## src/rtl/cu_pkg.sv

```systemverilog
// Shared definitions for the hardwired control unit: opcodes, ALU codes,
// T-state encodings and instruction classes.
package cu_pkg;

    localparam int OPC_W    = 5;
    localparam int ALU_OP_W = 5;

    localparam logic [OPC_W-1:0] OPC_ADD  = 5'b00011,
                                 OPC_SUB  = 5'b00100,
                                 OPC_AND  = 5'b00101,
                                 OPC_OR   = 5'b00110,
                                 OPC_ADDI = 5'b01100,
                                 OPC_MUL  = 5'b01111,
                                 OPC_BR   = 5'b10010,
                                 OPC_IN   = 5'b10110,
                                 OPC_OUT  = 5'b10111,
                                 OPC_MFHI = 5'b11000,
                                 OPC_MFLO = 5'b11001,
                                 OPC_NOP  = 5'b11010,
                                 OPC_HALT = 5'b11011;

    localparam logic [ALU_OP_W-1:0] ALU_NONE = 5'b00000,
                                    ALU_ADD  = 5'b00011,
                                    ALU_MUL  = 5'b01111;

    typedef enum logic [3:0] {
        S_T0   = 4'h0,
        S_T1   = 4'h1,
        S_T2   = 4'h2,
        S_T3   = 4'h3,
        S_T4   = 4'h4,
        S_T5   = 4'h5,
        S_T6   = 4'h6,
        S_HALT = 4'hE,
        S_RST  = 4'hF
    } state_t;

    typedef enum logic [3:0] {
        CL_RTYPE = 4'd0,
        CL_ADDI  = 4'd1,
        CL_MUL   = 4'd2,
        CL_MFHI  = 4'd3,
        CL_MFLO  = 4'd4,
        CL_IN    = 4'd5,
        CL_OUT   = 4'd6,
        CL_BR    = 4'd7,
        CL_NOP   = 4'd8,
        CL_HALT  = 4'd9
    } iclass_t;

endpackage

```

## src/rtl/cu_decode.sv

```systemverilog
// Opcode to instruction-class decoder. The br class only exists when
// CU_BRANCH_EN is defined; otherwise opcode 10010 falls through to nop.
module cu_decode
    import cu_pkg::*;
(
    input  logic [OPC_W-1:0] opcode_i,
    output logic [3:0]       iclass_o
);

    // Map each opcode to the class that selects its execute-phase strobes.
    always_comb begin
        iclass_o = CL_NOP;
        case (opcode_i)
            OPC_ADD, OPC_SUB, OPC_AND, OPC_OR: iclass_o = CL_RTYPE;
            OPC_ADDI:                          iclass_o = CL_ADDI;
            OPC_MUL:                           iclass_o = CL_MUL;
            OPC_MFHI:                          iclass_o = CL_MFHI;
            OPC_MFLO:                          iclass_o = CL_MFLO;
            OPC_IN:                            iclass_o = CL_IN;
            OPC_OUT:                           iclass_o = CL_OUT;
            OPC_HALT:                          iclass_o = CL_HALT;
`ifdef CU_BRANCH_EN
            OPC_BR:                            iclass_o = CL_BR;
`endif
            default:                           iclass_o = CL_NOP;
        endcase
    end

endmodule

```

## src/rtl/control_sequencer.sv

```systemverilog
// Hardwired T-state control unit driving the Datapath strobes.
// Fetch T0-T2, execute T3-T6, HALT until Clear. Optional branch support
// is enabled with the CU_BRANCH_EN macro.
module control_sequencer
    import cu_pkg::*;
(
    input  logic                Clock,
    input  logic                Clear,
    input  logic [31:0]         IR,
    input  logic                Stop,
    input  logic                CON_FF,
    output logic                PCout,
    output logic                Zlowout,
    output logic                Zhiout,
    output logic                MDRout,
    output logic                HIout,
    output logic                LOout,
    output logic                InPortout,
    output logic                Cout,
    output logic                MARin,
    output logic                Zin,
    output logic                PCin,
    output logic                MDRin,
    output logic                IRin,
    output logic                Yin,
    output logic                HIin,
    output logic                LOin,
    output logic                Out_Portin,
    output logic                CONin,
    output logic                IncPC,
    output logic                Read,
    output logic                Write,
    output logic                Gra,
    output logic                Grb,
    output logic                Grc,
    output logic                Rin,
    output logic                Rout,
    output logic                BAout,
    output logic [ALU_OP_W-1:0] ALU_op,
    output logic                Run,
    output logic [3:0]          Present_state
);

    state_t           state_q, state_d;
    logic [OPC_W-1:0] opc_q;
    logic [OPC_W-1:0] opc_cur;
    logic [3:0]       iclass_raw;
    iclass_t          iclass;
    logic             last_state;

    logic unused_ir;
    assign unused_ir = ^IR[26:0];

    // The Datapath IR becomes valid at T3, so T3 decodes the live IR and
    // later execute states use the copy captured on leaving T3.
    assign opc_cur = (state_q == S_T3) ? IR[31:27] : opc_q;

    cu_decode u_decode (
        .opcode_i (opc_cur),
        .iclass_o (iclass_raw)
    );

    assign iclass = iclass_t'(iclass_raw);

    // Flag the final execute state of the current instruction.
    always_comb begin
        last_state = 1'b0;
        case (iclass)
            CL_RTYPE, CL_ADDI: last_state = (state_q == S_T5);
            CL_MUL, CL_BR:     last_state = (state_q == S_T6);
            default:           last_state = (state_q == S_T3);
        endcase
    end

    // Next-state selection; Stop only matters at an instruction boundary.
    always_comb begin
        state_d = state_q;
        case (state_q)
            S_RST:  state_d = S_T0;
            S_T0:   state_d = S_T1;
            S_T1:   state_d = S_T2;
            S_T2:   state_d = S_T3;
            S_T3, S_T4, S_T5, S_T6: begin
                if (state_q == S_T3 && iclass == CL_HALT) begin
                    state_d = S_HALT;
                end else if (last_state) begin
                    state_d = Stop ? S_HALT : S_T0;
                end else begin
                    case (state_q)
                        S_T3:    state_d = S_T4;
                        S_T4:    state_d = S_T5;
                        default: state_d = S_T6;
                    endcase
                end
            end
            S_HALT: state_d = S_HALT;
            default: state_d = S_RST;
        endcase
    end

    // State register and opcode capture; Clear aborts immediately.
    always_ff @(posedge Clock or negedge Clear) begin
        if (!Clear) begin
            state_q <= S_RST;
            opc_q   <= '0;
        end else begin
            state_q <= state_d;
            if (state_q == S_T3) begin
                opc_q <= IR[31:27];
            end
        end
    end

    // Moore strobe decode from the current state and instruction class.
    always_comb begin
        PCout = 1'b0; Zlowout = 1'b0; Zhiout = 1'b0; MDRout = 1'b0;
        HIout = 1'b0; LOout = 1'b0; InPortout = 1'b0; Cout = 1'b0;
        MARin = 1'b0; Zin = 1'b0; PCin = 1'b0; MDRin = 1'b0; IRin = 1'b0;
        Yin = 1'b0; HIin = 1'b0; LOin = 1'b0; Out_Portin = 1'b0; CONin = 1'b0;
        IncPC = 1'b0; Read = 1'b0;
        Gra = 1'b0; Grb = 1'b0; Grc = 1'b0; Rin = 1'b0; Rout = 1'b0;
        ALU_op = ALU_NONE;
        case (state_q)
            S_T0: begin PCout = 1'b1; MARin = 1'b1; IncPC = 1'b1; Zin = 1'b1; end
            S_T1: begin Zlowout = 1'b1; PCin = 1'b1; Read = 1'b1; MDRin = 1'b1; end
            S_T2: begin MDRout = 1'b1; IRin = 1'b1; end
            S_T3: begin
                case (iclass)
                    CL_RTYPE, CL_ADDI: begin Grb = 1'b1; Rout = 1'b1; Yin = 1'b1; end
                    CL_MUL:  begin Gra = 1'b1; Rout = 1'b1; Yin = 1'b1; end
                    CL_MFHI: begin HIout = 1'b1; Gra = 1'b1; Rin = 1'b1; end
                    CL_MFLO: begin LOout = 1'b1; Gra = 1'b1; Rin = 1'b1; end
                    CL_IN:   begin InPortout = 1'b1; Gra = 1'b1; Rin = 1'b1; end
                    CL_OUT:  begin Gra = 1'b1; Rout = 1'b1; Out_Portin = 1'b1; end
`ifdef CU_BRANCH_EN
                    CL_BR:   begin Gra = 1'b1; Rout = 1'b1; CONin = 1'b1; end
`endif
                    default: ;
                endcase
            end
            S_T4: begin
                case (iclass)
                    CL_RTYPE: begin Grc = 1'b1; Rout = 1'b1; Zin = 1'b1; ALU_op = opc_cur; end
                    CL_ADDI:  begin Cout = 1'b1; Zin = 1'b1; ALU_op = ALU_ADD; end
                    CL_MUL:   begin Grb = 1'b1; Rout = 1'b1; Zin = 1'b1; ALU_op = ALU_MUL; end
`ifdef CU_BRANCH_EN
                    CL_BR:    begin PCout = 1'b1; Yin = 1'b1; end
`endif
                    default: ;
                endcase
            end
            S_T5: begin
                case (iclass)
                    CL_RTYPE, CL_ADDI: begin Zlowout = 1'b1; Gra = 1'b1; Rin = 1'b1; end
                    CL_MUL:   begin Zlowout = 1'b1; LOin = 1'b1; end
`ifdef CU_BRANCH_EN
                    CL_BR:    begin Cout = 1'b1; Zin = 1'b1; ALU_op = ALU_ADD; end
`endif
                    default: ;
                endcase
            end
            S_T6: begin
                case (iclass)
                    CL_MUL:   begin Zhiout = 1'b1; HIin = 1'b1; end
`ifdef CU_BRANCH_EN
                    CL_BR:    begin Zlowout = 1'b1; PCin = CON_FF; end
`endif
                    default: ;
                endcase
            end
            default: ;
        endcase
    end

`ifndef CU_BRANCH_EN
    logic unused_con;
    assign unused_con = CON_FF;
`endif

    // No store instructions are sequenced here.
    assign Write = 1'b0;
    assign BAout = 1'b0;

    assign Run           = (state_q != S_RST) && (state_q != S_HALT);
    assign Present_state = state_q;

endmodule

```

## config.mk

```make
export PLATFORM = asap7
export DESIGN_NAME = control_sequencer
export DESIGN_NICKNAME = d
export VERILOG_FILES = /design/src/rtl/cu_pkg.sv /design/src/rtl/cu_decode.sv /design/src/rtl/control_sequencer.sv
export SDC_FILE = /design/constraint.sdc
export NUM_CORES = 1
export LEC_CHECK = 0
export BUFFER_PORTS_ARGS = -buffer_cell BUFx2_ASAP7_75t_R
export CORE_MARGIN = 1
export CORE_UTILIZATION = 48
export CORNER = BC
export DETAILED_ROUTE_END_ITERATION = 8
export GPL_TIMING_DRIVEN = 0
export PLACE_DENSITY = 0.82
export SYNTH_ARGS = -nofsm -noshare
export SYNTH_HDL_FRONTEND = slang
export SYNTH_SLANG_ARGS = --single-unit
```

## constraint.sdc

```tcl
# times in ps, capacitances in fF
create_clock -name Clock -period 370 [get_ports Clock]
set_clock_uncertainty 20 [all_clocks]
set_input_delay 74 -clock Clock [delete_from_list [all_inputs] [get_ports Clock]]
set_output_delay 74 -clock Clock [all_outputs]
set_load 5 [all_outputs]
```

Word level (Yosys, flattened, before mapping)
Memories as Yosys holds them, arrays and structs flattened.
Cells that the tools add are included.
{"block": "classes", "n_eq_ne": 18, "muxes": 40, "reduce_logical": 12}
{"operator": "== test 4 x 3 -> 1 bit (second input constant)", "count": 7}
{"operator": "2-to-1 mux 1 bit", "count": 25}
{"operator": "case mux 4 bit (6 select lines)", "count": 1}
{"operator": "== test 4 x 2 -> 1 bit (second input constant)", "count": 4}
{"operator": "case mux 5 bit (3 select lines)", "count": 1}
{"operator": "case mux 1 bit (2 select lines)", "count": 7}
{"operator": "== test 4 bit (second input constant)", "count": 3}
{"operator": "2-to-1 mux 4 bit", "count": 3}
{"operator": "2-to-1 mux 5 bit", "count": 2}
{"operator": "== test 4 x 1 -> 1 bit (second input constant)", "count": 2}
{"operator": "zero test 4 bit", "count": 2}
{"operator": "!= test 4 bit (second input constant)", "count": 2}
{"operator": "OR reduction 4 bit", "count": 2}
{"operator": "OR reduction 2 bit", "count": 3}
{"operator": "OR reduction 3 bit", "count": 2}
{"operator": "OR reduction 5 bit", "count": 1}
{"operator": "case mux 2 bit (2 select lines)", "count": 1}
{"operator": "logical AND 1 bit", "count": 2}
{"block": "word_totals", "reg_bits": 9, "romBits": 128, "input_bits": 36, "out_inout_bits": 37, "wordCells": 73, "mem_count": 1}
{"name": "(no name shown)", "words": 32, "width": 4, "rd": 1, "rd_ports_with_merged_regs": 0, "write_ports": 0, "line": "cu_decode.sv:13", "source": "case (opcode_i)"}

Depth between registers and ports, before layout
Gate-level depths: netlist of run 1.
An unclocked memory read counts as a cell.
{"block": "logic_depth", "word_depth": 9, "ltp_mapped": 10, "mapped_depth_nobuf": 8}

Hierarchy
Synthesis of run 1 repeated with hierarchy kept, for this count alone.
{"block": "hier_totals", "cells_unflattened": 148, "hier_area_um2": 17.365}
{"mod": "control_sequencer", "instances": 1, "cells_per_inst": 121, "area_each_um2": 14.857, "seq_area_each_um2": 3.412}
{"mod": "cu_decode", "instances": 1, "cells_per_inst": 27, "area_each_um2": 2.508, "seq_area_each_um2": 0.000}

Worst setup path after synthesis of run 1
No wires, ideal clock.
{"block": "synth_path", "kind": "register to output", "start": "register state_q[0], in the netlist Present_state[0]", "end": "output port Rout", "t_arrival_ps": 253.7, "required_time_ps": 276.0, "path_slack_ps": 22.3, "stages_incl_launch_ff": 9, "path_buffers": 1, "path_cell_list": "DFFASRHQNx1 OR2x6 BUFx12f OR3x2 AO22x2 AO221x2 OA211x2 NOR2x1 OR3x1"}
{"block": "synth_via", "elab_chain_len": 7, "word_cells_on_any_way": 13, "cone_classes": "eq/ne (5); mux (4); reduce/logical (3); memory (1)"}
{"element": "start: declaration", "line": "control_sequencer.sv:44", "source": "state_t state_q, state_d;"}
{"element": "start signal: assignment", "line": "control_sequencer.sv:107", "source": "state_q <= state_d;"}
{"element": "== test 4 x 2 -> 1 bit", "line": "control_sequencer.sv:56, control_sequencer.sv:123"}
{"element": "2-to-1 mux 5 bit"}
{"element": "memory read (32 x 4 bit)"}
{"element": "== test 4 x 2 -> 1 bit, or another cell as far along", "line": "control_sequencer.sv:128, control_sequencer.sv:142"}
{"element": "OR reduction 4 bit (no line) / OR reduction 2 bit (equally long branches)"}
{"element": "2-to-1 mux 1 bit, on equally long branches", "line": "control_sequencer.sv:128, control_sequencer.sv:142"}
{"element": "case mux 1 bit (2 select lines) (*)", "line": "control_sequencer.sv:123", "source": "case (state_q)"}
{"element": "end: declaration", "line": "control_sequencer.sv:37", "source": "output logic Rout,"}
Mark *: on every way between the ends. The rest lies on a longest branch, timed or not.

Final worst setup path of run 1
{"block": "layout_path", "start": "register state_q[3], in the netlist Present_state[3]", "end": "output port Rin"}
{"block": "layout_via", "elab_chain_len": 7, "word_cells_on_any_way": 14, "cone_classes": "eq/ne (6); mux (4); reduce/logical (3); memory (1)"}
{"element": "== test 4 x 2 -> 1 bit", "line": "control_sequencer.sv:56, control_sequencer.sv:123"}
{"element": "2-to-1 mux 5 bit"}
{"element": "memory read (32 x 4 bit)"}
{"element": "== test 4 x 3 -> 1 bit, or another cell as far along", "line": "control_sequencer.sv:128", "source": "case (iclass)"}
{"element": "OR reduction 3 bit (no line) / OR reduction 2 bit (equally long branches)"}
{"element": "2-to-1 mux 1 bit, on equally long branches", "line": "control_sequencer.sv:128, control_sequencer.sv:153"}
{"element": "case mux 1 bit (2 select lines) (*)", "line": "control_sequencer.sv:123"}
{"element": "end: declaration", "line": "control_sequencer.sv:36", "source": "output logic Rin,"}
Marks and branches as above.

==> impl_metrics.yaml, run 1 <==
status:
  status: "finished clean"
setup_path:
  cp-start-kind: "register"
  reg2regPathDepth: 10
  max_stage_delay_ps: 41
  cp_num_buf_inv: 3
  path_common_cell: "BUFx4f"
  crit_path_end_kind: "output pin"
  path_cells: "BUFx4f > AND2x4 > BUFx4f > AO211x2 > AOI22x1 > AO32x1 > AND2x2 > AND3x2 > OR3x1 > BUFx3"
  critPathMaxFanout: 10
  cpMaxStageDelayCell: "DFFASRHQNx1"
  critPathKind: "reg2out"
  arrival_ps: 276
  cp_data_required_time_ps: 276
  worst-path-stages: 10
  critical-path-top-delay-family: "compound AO/OA/AOI/OAI gates"
place:
  place_hpwl_um: 361
  gp_congestion: 0.505
  io_buffer_count: 40
  dpl_worst_slack_ps: 9.01
die:
  die_w_um: 8.32
  pin_count: 73
  dieArea_um2: 69.1
  die_h_um: 8.32
  fp-row-count: 23
  start_util_pct: 49.2
  coreArea_um2: 38.9
synth:
  ys_seq_elements: 9
  postSynthAreaPerCell_um2: 0.113
  yosysSeqAreaShare_pct: 17.8
  synth_cell_types: 40
  synthArstFlopShare_pct: 100
  syn_area_um2: 19.1
  synthCells: 169
  synth_flop_cell: "DFFASRHQNx1"
  ys.warnings.count: 1
sta:
  worstMarginPinSlew_ps: 44.4
  maxSlewViolCount: 0
  period_needed_ps: 370
  min_period_over_period_pct: 99.9
  hold_viol_final: 0
  rsz0062_at_grt: "true"
  whs_ps: 23.5
  finalSetupViolCount: 0
  worst_slack_ps: 0.276
  fmax_mhz: 2700
  max-slew-margin-rel_pct: 86.1
drt:
  drtAntennaViolNets: 0
  firstDrtPassIters: 4
  vias: 1812
  drtIter0Drc: 50
  wl_um: 442
  wl_m4_um: 54
  via_per_inst: 6.34
  wl_m3_um: 217
  drc: 0
  maxUsedRoutingLayer: "M5"
  wl_m2_um: 143
  wire_per_inst_um: 1.55
hold_path:
  hold_path.class: "in2async"
power_and_ir_drop:
  powerDensity_nw_per_um2: 24400
  p_leak_nw: 17.4
  vdd_drop_max_mv: 6.68
grt:
  first_global_vias: 1570
  grt_max_degree: 11
  grt_pass1_wl_um: 683
  overflow: 0
  track_usage_pct: 7.60
cts:
  clock_latency_ps: 29
  cts.sinks: 9
  clockBufferDepth: 2
  hold_buffers: 0
  path_clk_slew_ps: 13
  root_buffer: "BUFx2"
  cts_tree: "built"
  htreeDepth: 1
  cts_buffers: 3
cells_and_area:
  syn_to_final_growth_pct: 36.9
  nFillCells: 227
  layout-drive-gt1-share_pct: 54.6
  regArea_um2: 3.41
  layout_commonest_cell: "BUFx2"
  antennaDiodeCount: 0
  layout_common_cells: "BUFx2, BUFx3, AND2x2"
  fin_nets: 277
  multi_input_area_um2: 13.2
job:
  maxCapViolCount: 0
-- cell usage after synthesis (2+ instances only) --
| cell type | count | area [µm²] |
|---|---|---|
| NAND2x1 | 8 | 0.700 |
| OAI21x1 | 2 | 0.233 |
| AOI21x1 | 5 | 0.583 |
| OA211x2 | 6 | 0.700 |
| BUFx2 | 11 | 0.802 |
| AO32x1 | 4 | 0.467 |
| AO21x1 | 13 | 1.14 |
| AND2x2 | 18 | 1.57 |
| AOI22x1 | 2 | 0.292 |
| AO211x2 | 5 | 1.17 |
| BUFx3 | 5 | 0.437 |
| AND5x1 | 2 | 0.233 |
| OR2x2 | 2 | 0.175 |
| AND3x1 | 14 | 1.22 |
| AO221x2 | 2 | 0.321 |
| AND4x1 | 5 | 0.510 |
| OR4x1 | 3 | 0.306 |
| OR3x2 | 2 | 0.204 |
| DFFASRHQNx1 | 9 | 3.41 |
| NOR2x1 | 5 | 0.437 |
| OR3x1 | 7 | 0.612 |
| INVx1 | 17 | 0.744 |
| OA21x2 | 4 | 0.408 |
| XOR2x2 | 2 | 0.321 |
-- kinds of logic (layout without fill, tap and decap cells) --
logic type / Yosys count / count (layout) / synth area share [%]
compound gates: 48 / 48 / 31.6
buf+inv: 37 / 97 / 13.4
other cells: 2 / 13 / 0.457
flops: 9 / 9 / 17.8
simple gates: 70 / 70 / 34.2
xor+xnor: 3 / 3 / 2.51
-- final timing paths --
kind | startpoint | endpoint | slack (ps)
setup / recovery | Present_state[3] | Rin | 0.3
hold / removal | Clear | opc_q[3] | 24
setup reg to reg | Present_state[0] | Present_state[1] | 85
hold reg to reg | Present_state[2] | Present_state[0] | 51
max in group asynchronous | Clear | Present_state[3] | 284
min in group Clock | Stop | Present_state[2] | 42
-- per-stage QoR --
step                      setup TNS (ps)  instance area (µm²)  total power, W  std cells  utilization [%]
after detailed placement               0                 23.9        0.000531        266             61.4
after global placement                 0                 23.9        0.000528        266             61.4
after CTS                          -2.66                 25.2        0.000603        277             64.7
after floorplan                        0                 19.6        0.000471        180                -
final                                  0                 26.2        0.000639        286             67.4
after global routing               -21.4                 26.2        0.000660        286             67.4
-- state kept, by name, summed over array words and instances (netlist names) --
| register | count |
|---|---|
| Present_state | 4 |
| opc_q | 5 |
-- per-layer routing --
| metal | vias to the layer above | track usage [%] |
|---|---|---|
| M7 | - | 0 |
| M6 | 0 | 0 |
| M5 | 0 | 3.01 |
| M4 | 34 | 1.28 |
| M3 | 125 | 15.7 |
| M2 | 932 | 16.8 |
| M1 | 721 | - |
-- report_power, final --
part	internal (W)	total [W]	switching, W
registers	0.0000668	0.0000815	0.0000148
logic	0.000250	0.000516	0.000266
clock network	0.0000289	0.0000419	0.0000130
-- final cells by class --
cell class | count | share of cell area (%)
Tap cell | 46 | 5.12
Timing Repair Buffer | 56 | 17.5
Buffer | 19 | 7.12
Tie cell | 13 | 2.17
Inverter | 18 | 3.12
Sequential cell | 9 | 13.0
Clock buffer | 4 | 1.73
Multi-Input combinational cell | 121 | 50.2
-- repair_timing --
item                       CTS  global route
setup buffers                7             8
resized for setup            8             8
cloned                       0             1
pin swaps                   11            11
hold endpoints to repair     0             0
setup endpoints to repair    9            10
Power figures use the tool's default switching activity.
==> run 2: changes to the inputs <==
--- a/config.mk
+++ b/config.mk
@@ -12,6 +12,7 @@
 export DETAILED_ROUTE_END_ITERATION = 8
 export GPL_TIMING_DRIVEN = 0
 export PLACE_DENSITY = 0.82
+export SETUP_SLACK_MARGIN = 2.0
 export SYNTH_ARGS = -nofsm -noshare
 export SYNTH_HDL_FRONTEND = slang
 export SYNTH_SLANG_ARGS = --single-unit
==> run 2 against run 1 <==
Net effect:
- register-to-register slack got worse by 2 ps
- routed wire length grew 0.45%
- sequential cell count unchanged
- largest power group unchanged
- die area unchanged
- the run now ends with negative setup slack unresolved
- count of clock-buffer cells in the layout stayed put
- non-clock buffer count up 1
- worst hold slack about the same
- sequential power is essentially flat
- core utilization increased by 0.37 points
==> impl_metrics.yaml, run 2 (synthesized netlist as in run 1, its figures left out) <==
drt:
  drtAntennaViolNets: 0
  vias: 1830
  wire_per_inst_um: 1.55
  drc: 0
  via_per_inst: 6.38
  drtIter0Drc: 57
  firstDrtPassIters: 3
  wl_um: 444
cells_and_area:
  nFillCells: 225
  syn_to_final_growth_pct: 37.6
  top_register: "opc_q"
  largest_register_ffs: 5
  antennaDiodeCount: 0
  layout-drive-gt1-share_pct: 55.2
  fin_nets: 278
  fin_util_pct: 67.7
  layout_commonest_cell: "BUFx2"
  layout_common_cells: "BUFx2, BUFx3, AND2x2"
  postLayoutCellArea_um2: 26.3
place:
  gp_congestion: 0.505
  dpl_cell_area_um2: 23.9
  place_hpwl_um: 361
  dpl_worst_slack_ps: 9.01
  io_buffer_count: 40
cts:
  hold_buffers: 0
  clockBufferDepth: 2
  clock_latency_ps: 29
  htreeDepth: 1
  cts_tree: "built"
  cts.sinks: 9
  root_buffer: "BUFx2"
  path_clk_slew_ps: 13
  cts_buffers: 3
sta:
  finalSetupViolCount: 1
  whs_ps: 23.5
  worstMarginPinSlew_ps: 44.4
  setup_tns_ps: -0.250
  rsz0062_at_grt: "true"
  worst_slack_ps: -0.250
  fmax_mhz: 2700
  min_period_over_period_pct: 100
  hold_viol_final: 0
  max-slew-margin-rel_pct: 86.1
  period_needed_ps: 370
  maxSlewViolCount: 0
grt:
  overflow: 0
  track_usage_pct: 7.67
  grt_max_degree: 11
  first_global_vias: 1578
  grt_pass1_wl_um: 689
die:
  coreArea_um2: 38.9
  dieArea_um2: 69.1
  fp-row-count: 23
  die_w_um: 8.32
  pin_count: 73
  start_util_pct: 49.2
  die_h_um: 8.32
setup_path:
  arrival_ps: 276
  regToRegStartpoint: "Present_state[0]"
  cp-startpoint: "Present_state[0]"
  critPathMaxFanout: 5
  cp-start-kind: "register"
  cp_data_required_time_ps: 276
  cpMaxStageDelayCell: "DFFASRHQNx1"
  path_common_cell: "OR3x1"
  critPathKind: "reg2out"
  path_cells: "BUFx6f > OR2x6 > BUFx12f > OR3x1 > OA211x2 > AO32x1 > AND2x2 > AND3x2 > OR3x1 > BUFx3"
  critical-path-top-delay-family: "simple AND/OR/NAND/NOR gates"
  max_stage_delay_ps: 42
  cp_num_buf_inv: 3
  crit_path_end_kind: "output pin"
power_and_ir_drop:
  p_leak_nw: 17.5
  vdd_drop_max_mv: 6.91
  powerDensity_nw_per_um2: 24500
status:
  violations: "negative setup slack"
  status: "complete, but fails checks"
job:
  maxCapViolCount: 0
hold_path:
  hold_path.class: "in2async"
[run 2: changes by cell type in the layout (fill, tap and decap cells not counted)]
cell,previous run,this run
BUFx4,0,1
BUFx3,21,24
BUFx4f,3,1
AND4x2,0,1
AND4x1,5,4
BUFx2,48,46
BUFx6f,5,6
[run 2: cell type report]
type	count	area [µm²]	share of cell area, %
clock buffers	4	0.452	1.72
inverters	18	0.816	3.10
plain buffers	19	1.90	7.19
tie cells	13	0.569	2.16
well taps	46	1.34	5.09
repair buffers	57	4.69	17.8
flip-flops and latches	9	3.41	12.9
multi-input cells	121	13.2	50.0
[run 2: per-stage QoR]
stage / total power [W] / cells
after global routing: 0.000668 / 287
after global placement: 0.000528 / 266
after detailed placement: 0.000531 / 266
after CTS: 0.000612 / 279
final: 0.000646 / 287
after floorplan: 0.000471 / 180
[run 2: repair_timing]
action                                  in CTS  in global routing
setup buffers                                8                  8
endpoints found under the setup margin      10                 10
gates cloned                                 1                  0
gates resized for setup                      9                 10
pin swaps                                   13                  6
[run 2: final timing paths]
path / to / slack [ps] / cells after the start
max in group asynchronous: Present_state[3] / 284 / 1
setup reg to reg: Present_state[1] / 83 / 10
hold / removal: opc_q[3] / 24 / 1
min in group Clock: Present_state[2] / 42 / 3
setup / recovery: Rin / -0.3 / 10
hold reg to reg: Present_state[0] / 51 / 3
[run 2: routing by layer]
layer	up-vias	routed length, µm	track usage (%)
M7	-	0	0
M6	0	0	0
M5	0	24	3.01
M4	34	54	1.28
M3	122	221	16.0
M2	951	144	16.8
M1	723	-	-
[run 2: report_power, final]
| group | switching (W) | total [W] | internal [W] |
|---|---|---|---|
| Sequential | 0.0000150 | 0.0000817 | 0.0000668 |
| Clock | 0.0000130 | 0.0000419 | 0.0000289 |
| Combinational | 0.000267 | 0.000523 | 0.000256 |
==> run 3: changes to the inputs <==
--- a/config.mk
+++ b/config.mk
@@ -11,8 +11,9 @@
 export CORNER = BC
 export DETAILED_ROUTE_END_ITERATION = 8
 export GPL_TIMING_DRIVEN = 0
-export PLACE_DENSITY = 0.82
+export PLACE_DENSITY = 0.79
 export SETUP_SLACK_MARGIN = 2.0
+export SKIP_LAST_GASP = 1
 export SYNTH_ARGS = -nofsm -noshare
 export SYNTH_HDL_FRONTEND = slang
 export SYNTH_SLANG_ARGS = --single-unit
==> constraint.sdc (replaced) <==
# times in ps, capacitances in fF
create_clock -name Clock -period 360 [get_ports Clock]
set_clock_uncertainty 20 [all_clocks]
set_input_delay 72 -clock Clock [delete_from_list [all_inputs] [get_ports Clock]]
set_output_delay 72 -clock Clock [all_outputs]
set_load 5 [all_outputs]
==> run 3 against run 2 <==
Net effect:
- the flow still finishes with violations (negative setup slack)
- critical endpoint unchanged
- worst hold slack worse by 2.7 ps
- core utilization up 0.26 points
- power up 2.0%
- count of clock-buffer cells in the layout unchanged
==> impl_metrics.yaml, run 3 (synthesized netlist as in run 1, its figures left out) <==
cts:
  clockBufferDepth: 2
  path_clk_slew_ps: 13
  cts_buffers: 3
  htreeDepth: 1
  cts.sinks: 9
  root_buffer: "BUFx2"
  hold_buffers: 0
  clock_latency_ps: 29
  cts_tree: "built"
cells_and_area:
  layout_commonest_cell: "BUFx2"
  layout-drive-gt1-share_pct: 55.6
  multi_input_area_um2: 13.2
  nFillCells: 232
  fin_nets: 276
  layout_common_cells: "BUFx2, BUFx3, AND2x2"
  largest_register_ffs: 5
  antennaDiodeCount: 0
  syn_to_final_growth_pct: 38.2
  fin_cells: 285
  regArea_um2: 3.41
  top_register: "opc_q"
  fin_util_pct: 68.0
drt:
  wl_m2_um: 140
  maxUsedRoutingLayer: "M5"
  wl_m3_um: 213
  drc: 0
  drtAntennaViolNets: 0
  vias: 1828
  firstDrtPassIters: 3
  wire_per_inst_um: 1.52
  wl_m4_um: 53
  via_per_inst: 6.41
  wl_um: 432
  drtIter0Drc: 42
sta:
  min_period_over_period_pct: 102
  max-slew-margin-rel_pct: 84.8
  finalSetupViolCount: 3
  worst_slack_ps: -7.44
  maxSlewViolCount: 0
  hold_viol_final: 0
  worstMarginPinSlew_ps: 48.6
  rsz0062_at_grt: "true"
  setup_tns_ps: -12.6
  fmax_mhz: 2720
  period_needed_ps: 367
place:
  io_buffer_count: 40
  placedCellCount: 266
  place_hpwl_um: 357
  gp_congestion: 0.519
  dpl_worst_slack_ps: 2.90
power_and_ir_drop:
  powerDensity_nw_per_um2: 24900
  p_leak_nw: 17.9
  finalPower_w: 0.000659
  vdd_drop_max_mv: 6.70
die:
  fp-row-count: 23
  coreArea_um2: 38.9
  pin_count: 73
  start_util_pct: 49.2
  dieArea_um2: 69.1
  die_w_um: 8.32
  die_h_um: 8.32
setup_path:
  cpMaxStageDelayCell: "DFFASRHQNx1"
  path_cells: "BUFx6f > AND2x4 > AND3x1 > OR2x2 > INVx2 > BUFx6f > AO32x1 > AND2x2 > AND3x2 > OR3x1 > BUFx3"
  cp_data_required_time_ps: 268
  critPathKind: "reg2out"
  max_stage_delay_ps: 42
  crit_path_end_kind: "output pin"
  cp-start-kind: "register"
  arrival_ps: 275
  critPathMaxFanout: 10
  path_common_cell: "BUFx6f"
grt:
  first_global_vias: 1587
  grt_pass1_wl_um: 696
  grt_max_degree: 11
  overflow: 0
  track_usage_pct: 7.87
job:
  maxCapViolCount: 0
status:
  violations: "negative setup slack"
  status: "complete, but fails checks"
hold_path:
  hold_path.class: "in2async"
[run 3: cell count changes in the layout (fill, tap and decap cells not counted), sizes merged]
cell / before / now
BUF: 80 / 78
[run 3: worst paths after layout]
path | from | endpoint | slack, ps | cells past startpoint
min in group Clock | Stop | Present_state[2] | 40 | 3
hold / removal | Clear | opc_q[2] | 21 | 1
setup reg to reg | Present_state[3] | Present_state[1] | 68 | 11
setup / recovery | Present_state[3] | Rin | -7 | 11
hold reg to reg | Present_state[3] | Present_state[1] | 55 | 3
max in group asynchronous | Clear | Present_state[3] | 276 | 1
[run 3: worst max-delay path, delay by kind of cell, from the launching register on]
family,cells,cell delay [ps]
buf+inv,4,58
compound gates,1,30
simple gates,6,111
flops,1,42
[run 3: metrics by stage]
step	area, µm²	hold slack [ps]
detailed placement	23.9	49.8
global placement	23.9	49.3
floorplan	19.6	26.2
CTS	25.7	20.7
finish	26.4	20.8
global route	26.4	19.9
[run 3: report_power, final]
group          switching [W]  total (W)  leakage (nW)  internal [W]
clock              0.0000133  0.0000430         0.359     0.0000297
combinational       0.000270   0.000529          16.4      0.000260
sequential         0.0000183  0.0000870          1.10     0.0000686
total               0.000301   0.000659          17.9      0.000358
[run 3: layer usage]
metal,up-vias,track usage [%]
M6,0,0
M4,36,1.77
M3,151,16.7
M7,-,0
M2,922,16.6
M5,0,3.07
M1,719,-
[run 3: timing repair]
item,CTS,global route
setup buffers,9,6
setup endpoints to repair,13,12
pin swaps,16,18
gates cloned,1,0
resized for setup,20,11
[run 3: final cells by class]
cell class	instances	area share (%)
Buffer	18	7.06
Clock buffer	4	1.71
Inverter	18	3.09
Multi-Input combinational cell	121	50.1
Sequential cell	9	12.9
Tap cell	46	5.07
Tie cell	13	2.15
Timing Repair Buffer	56	18.0
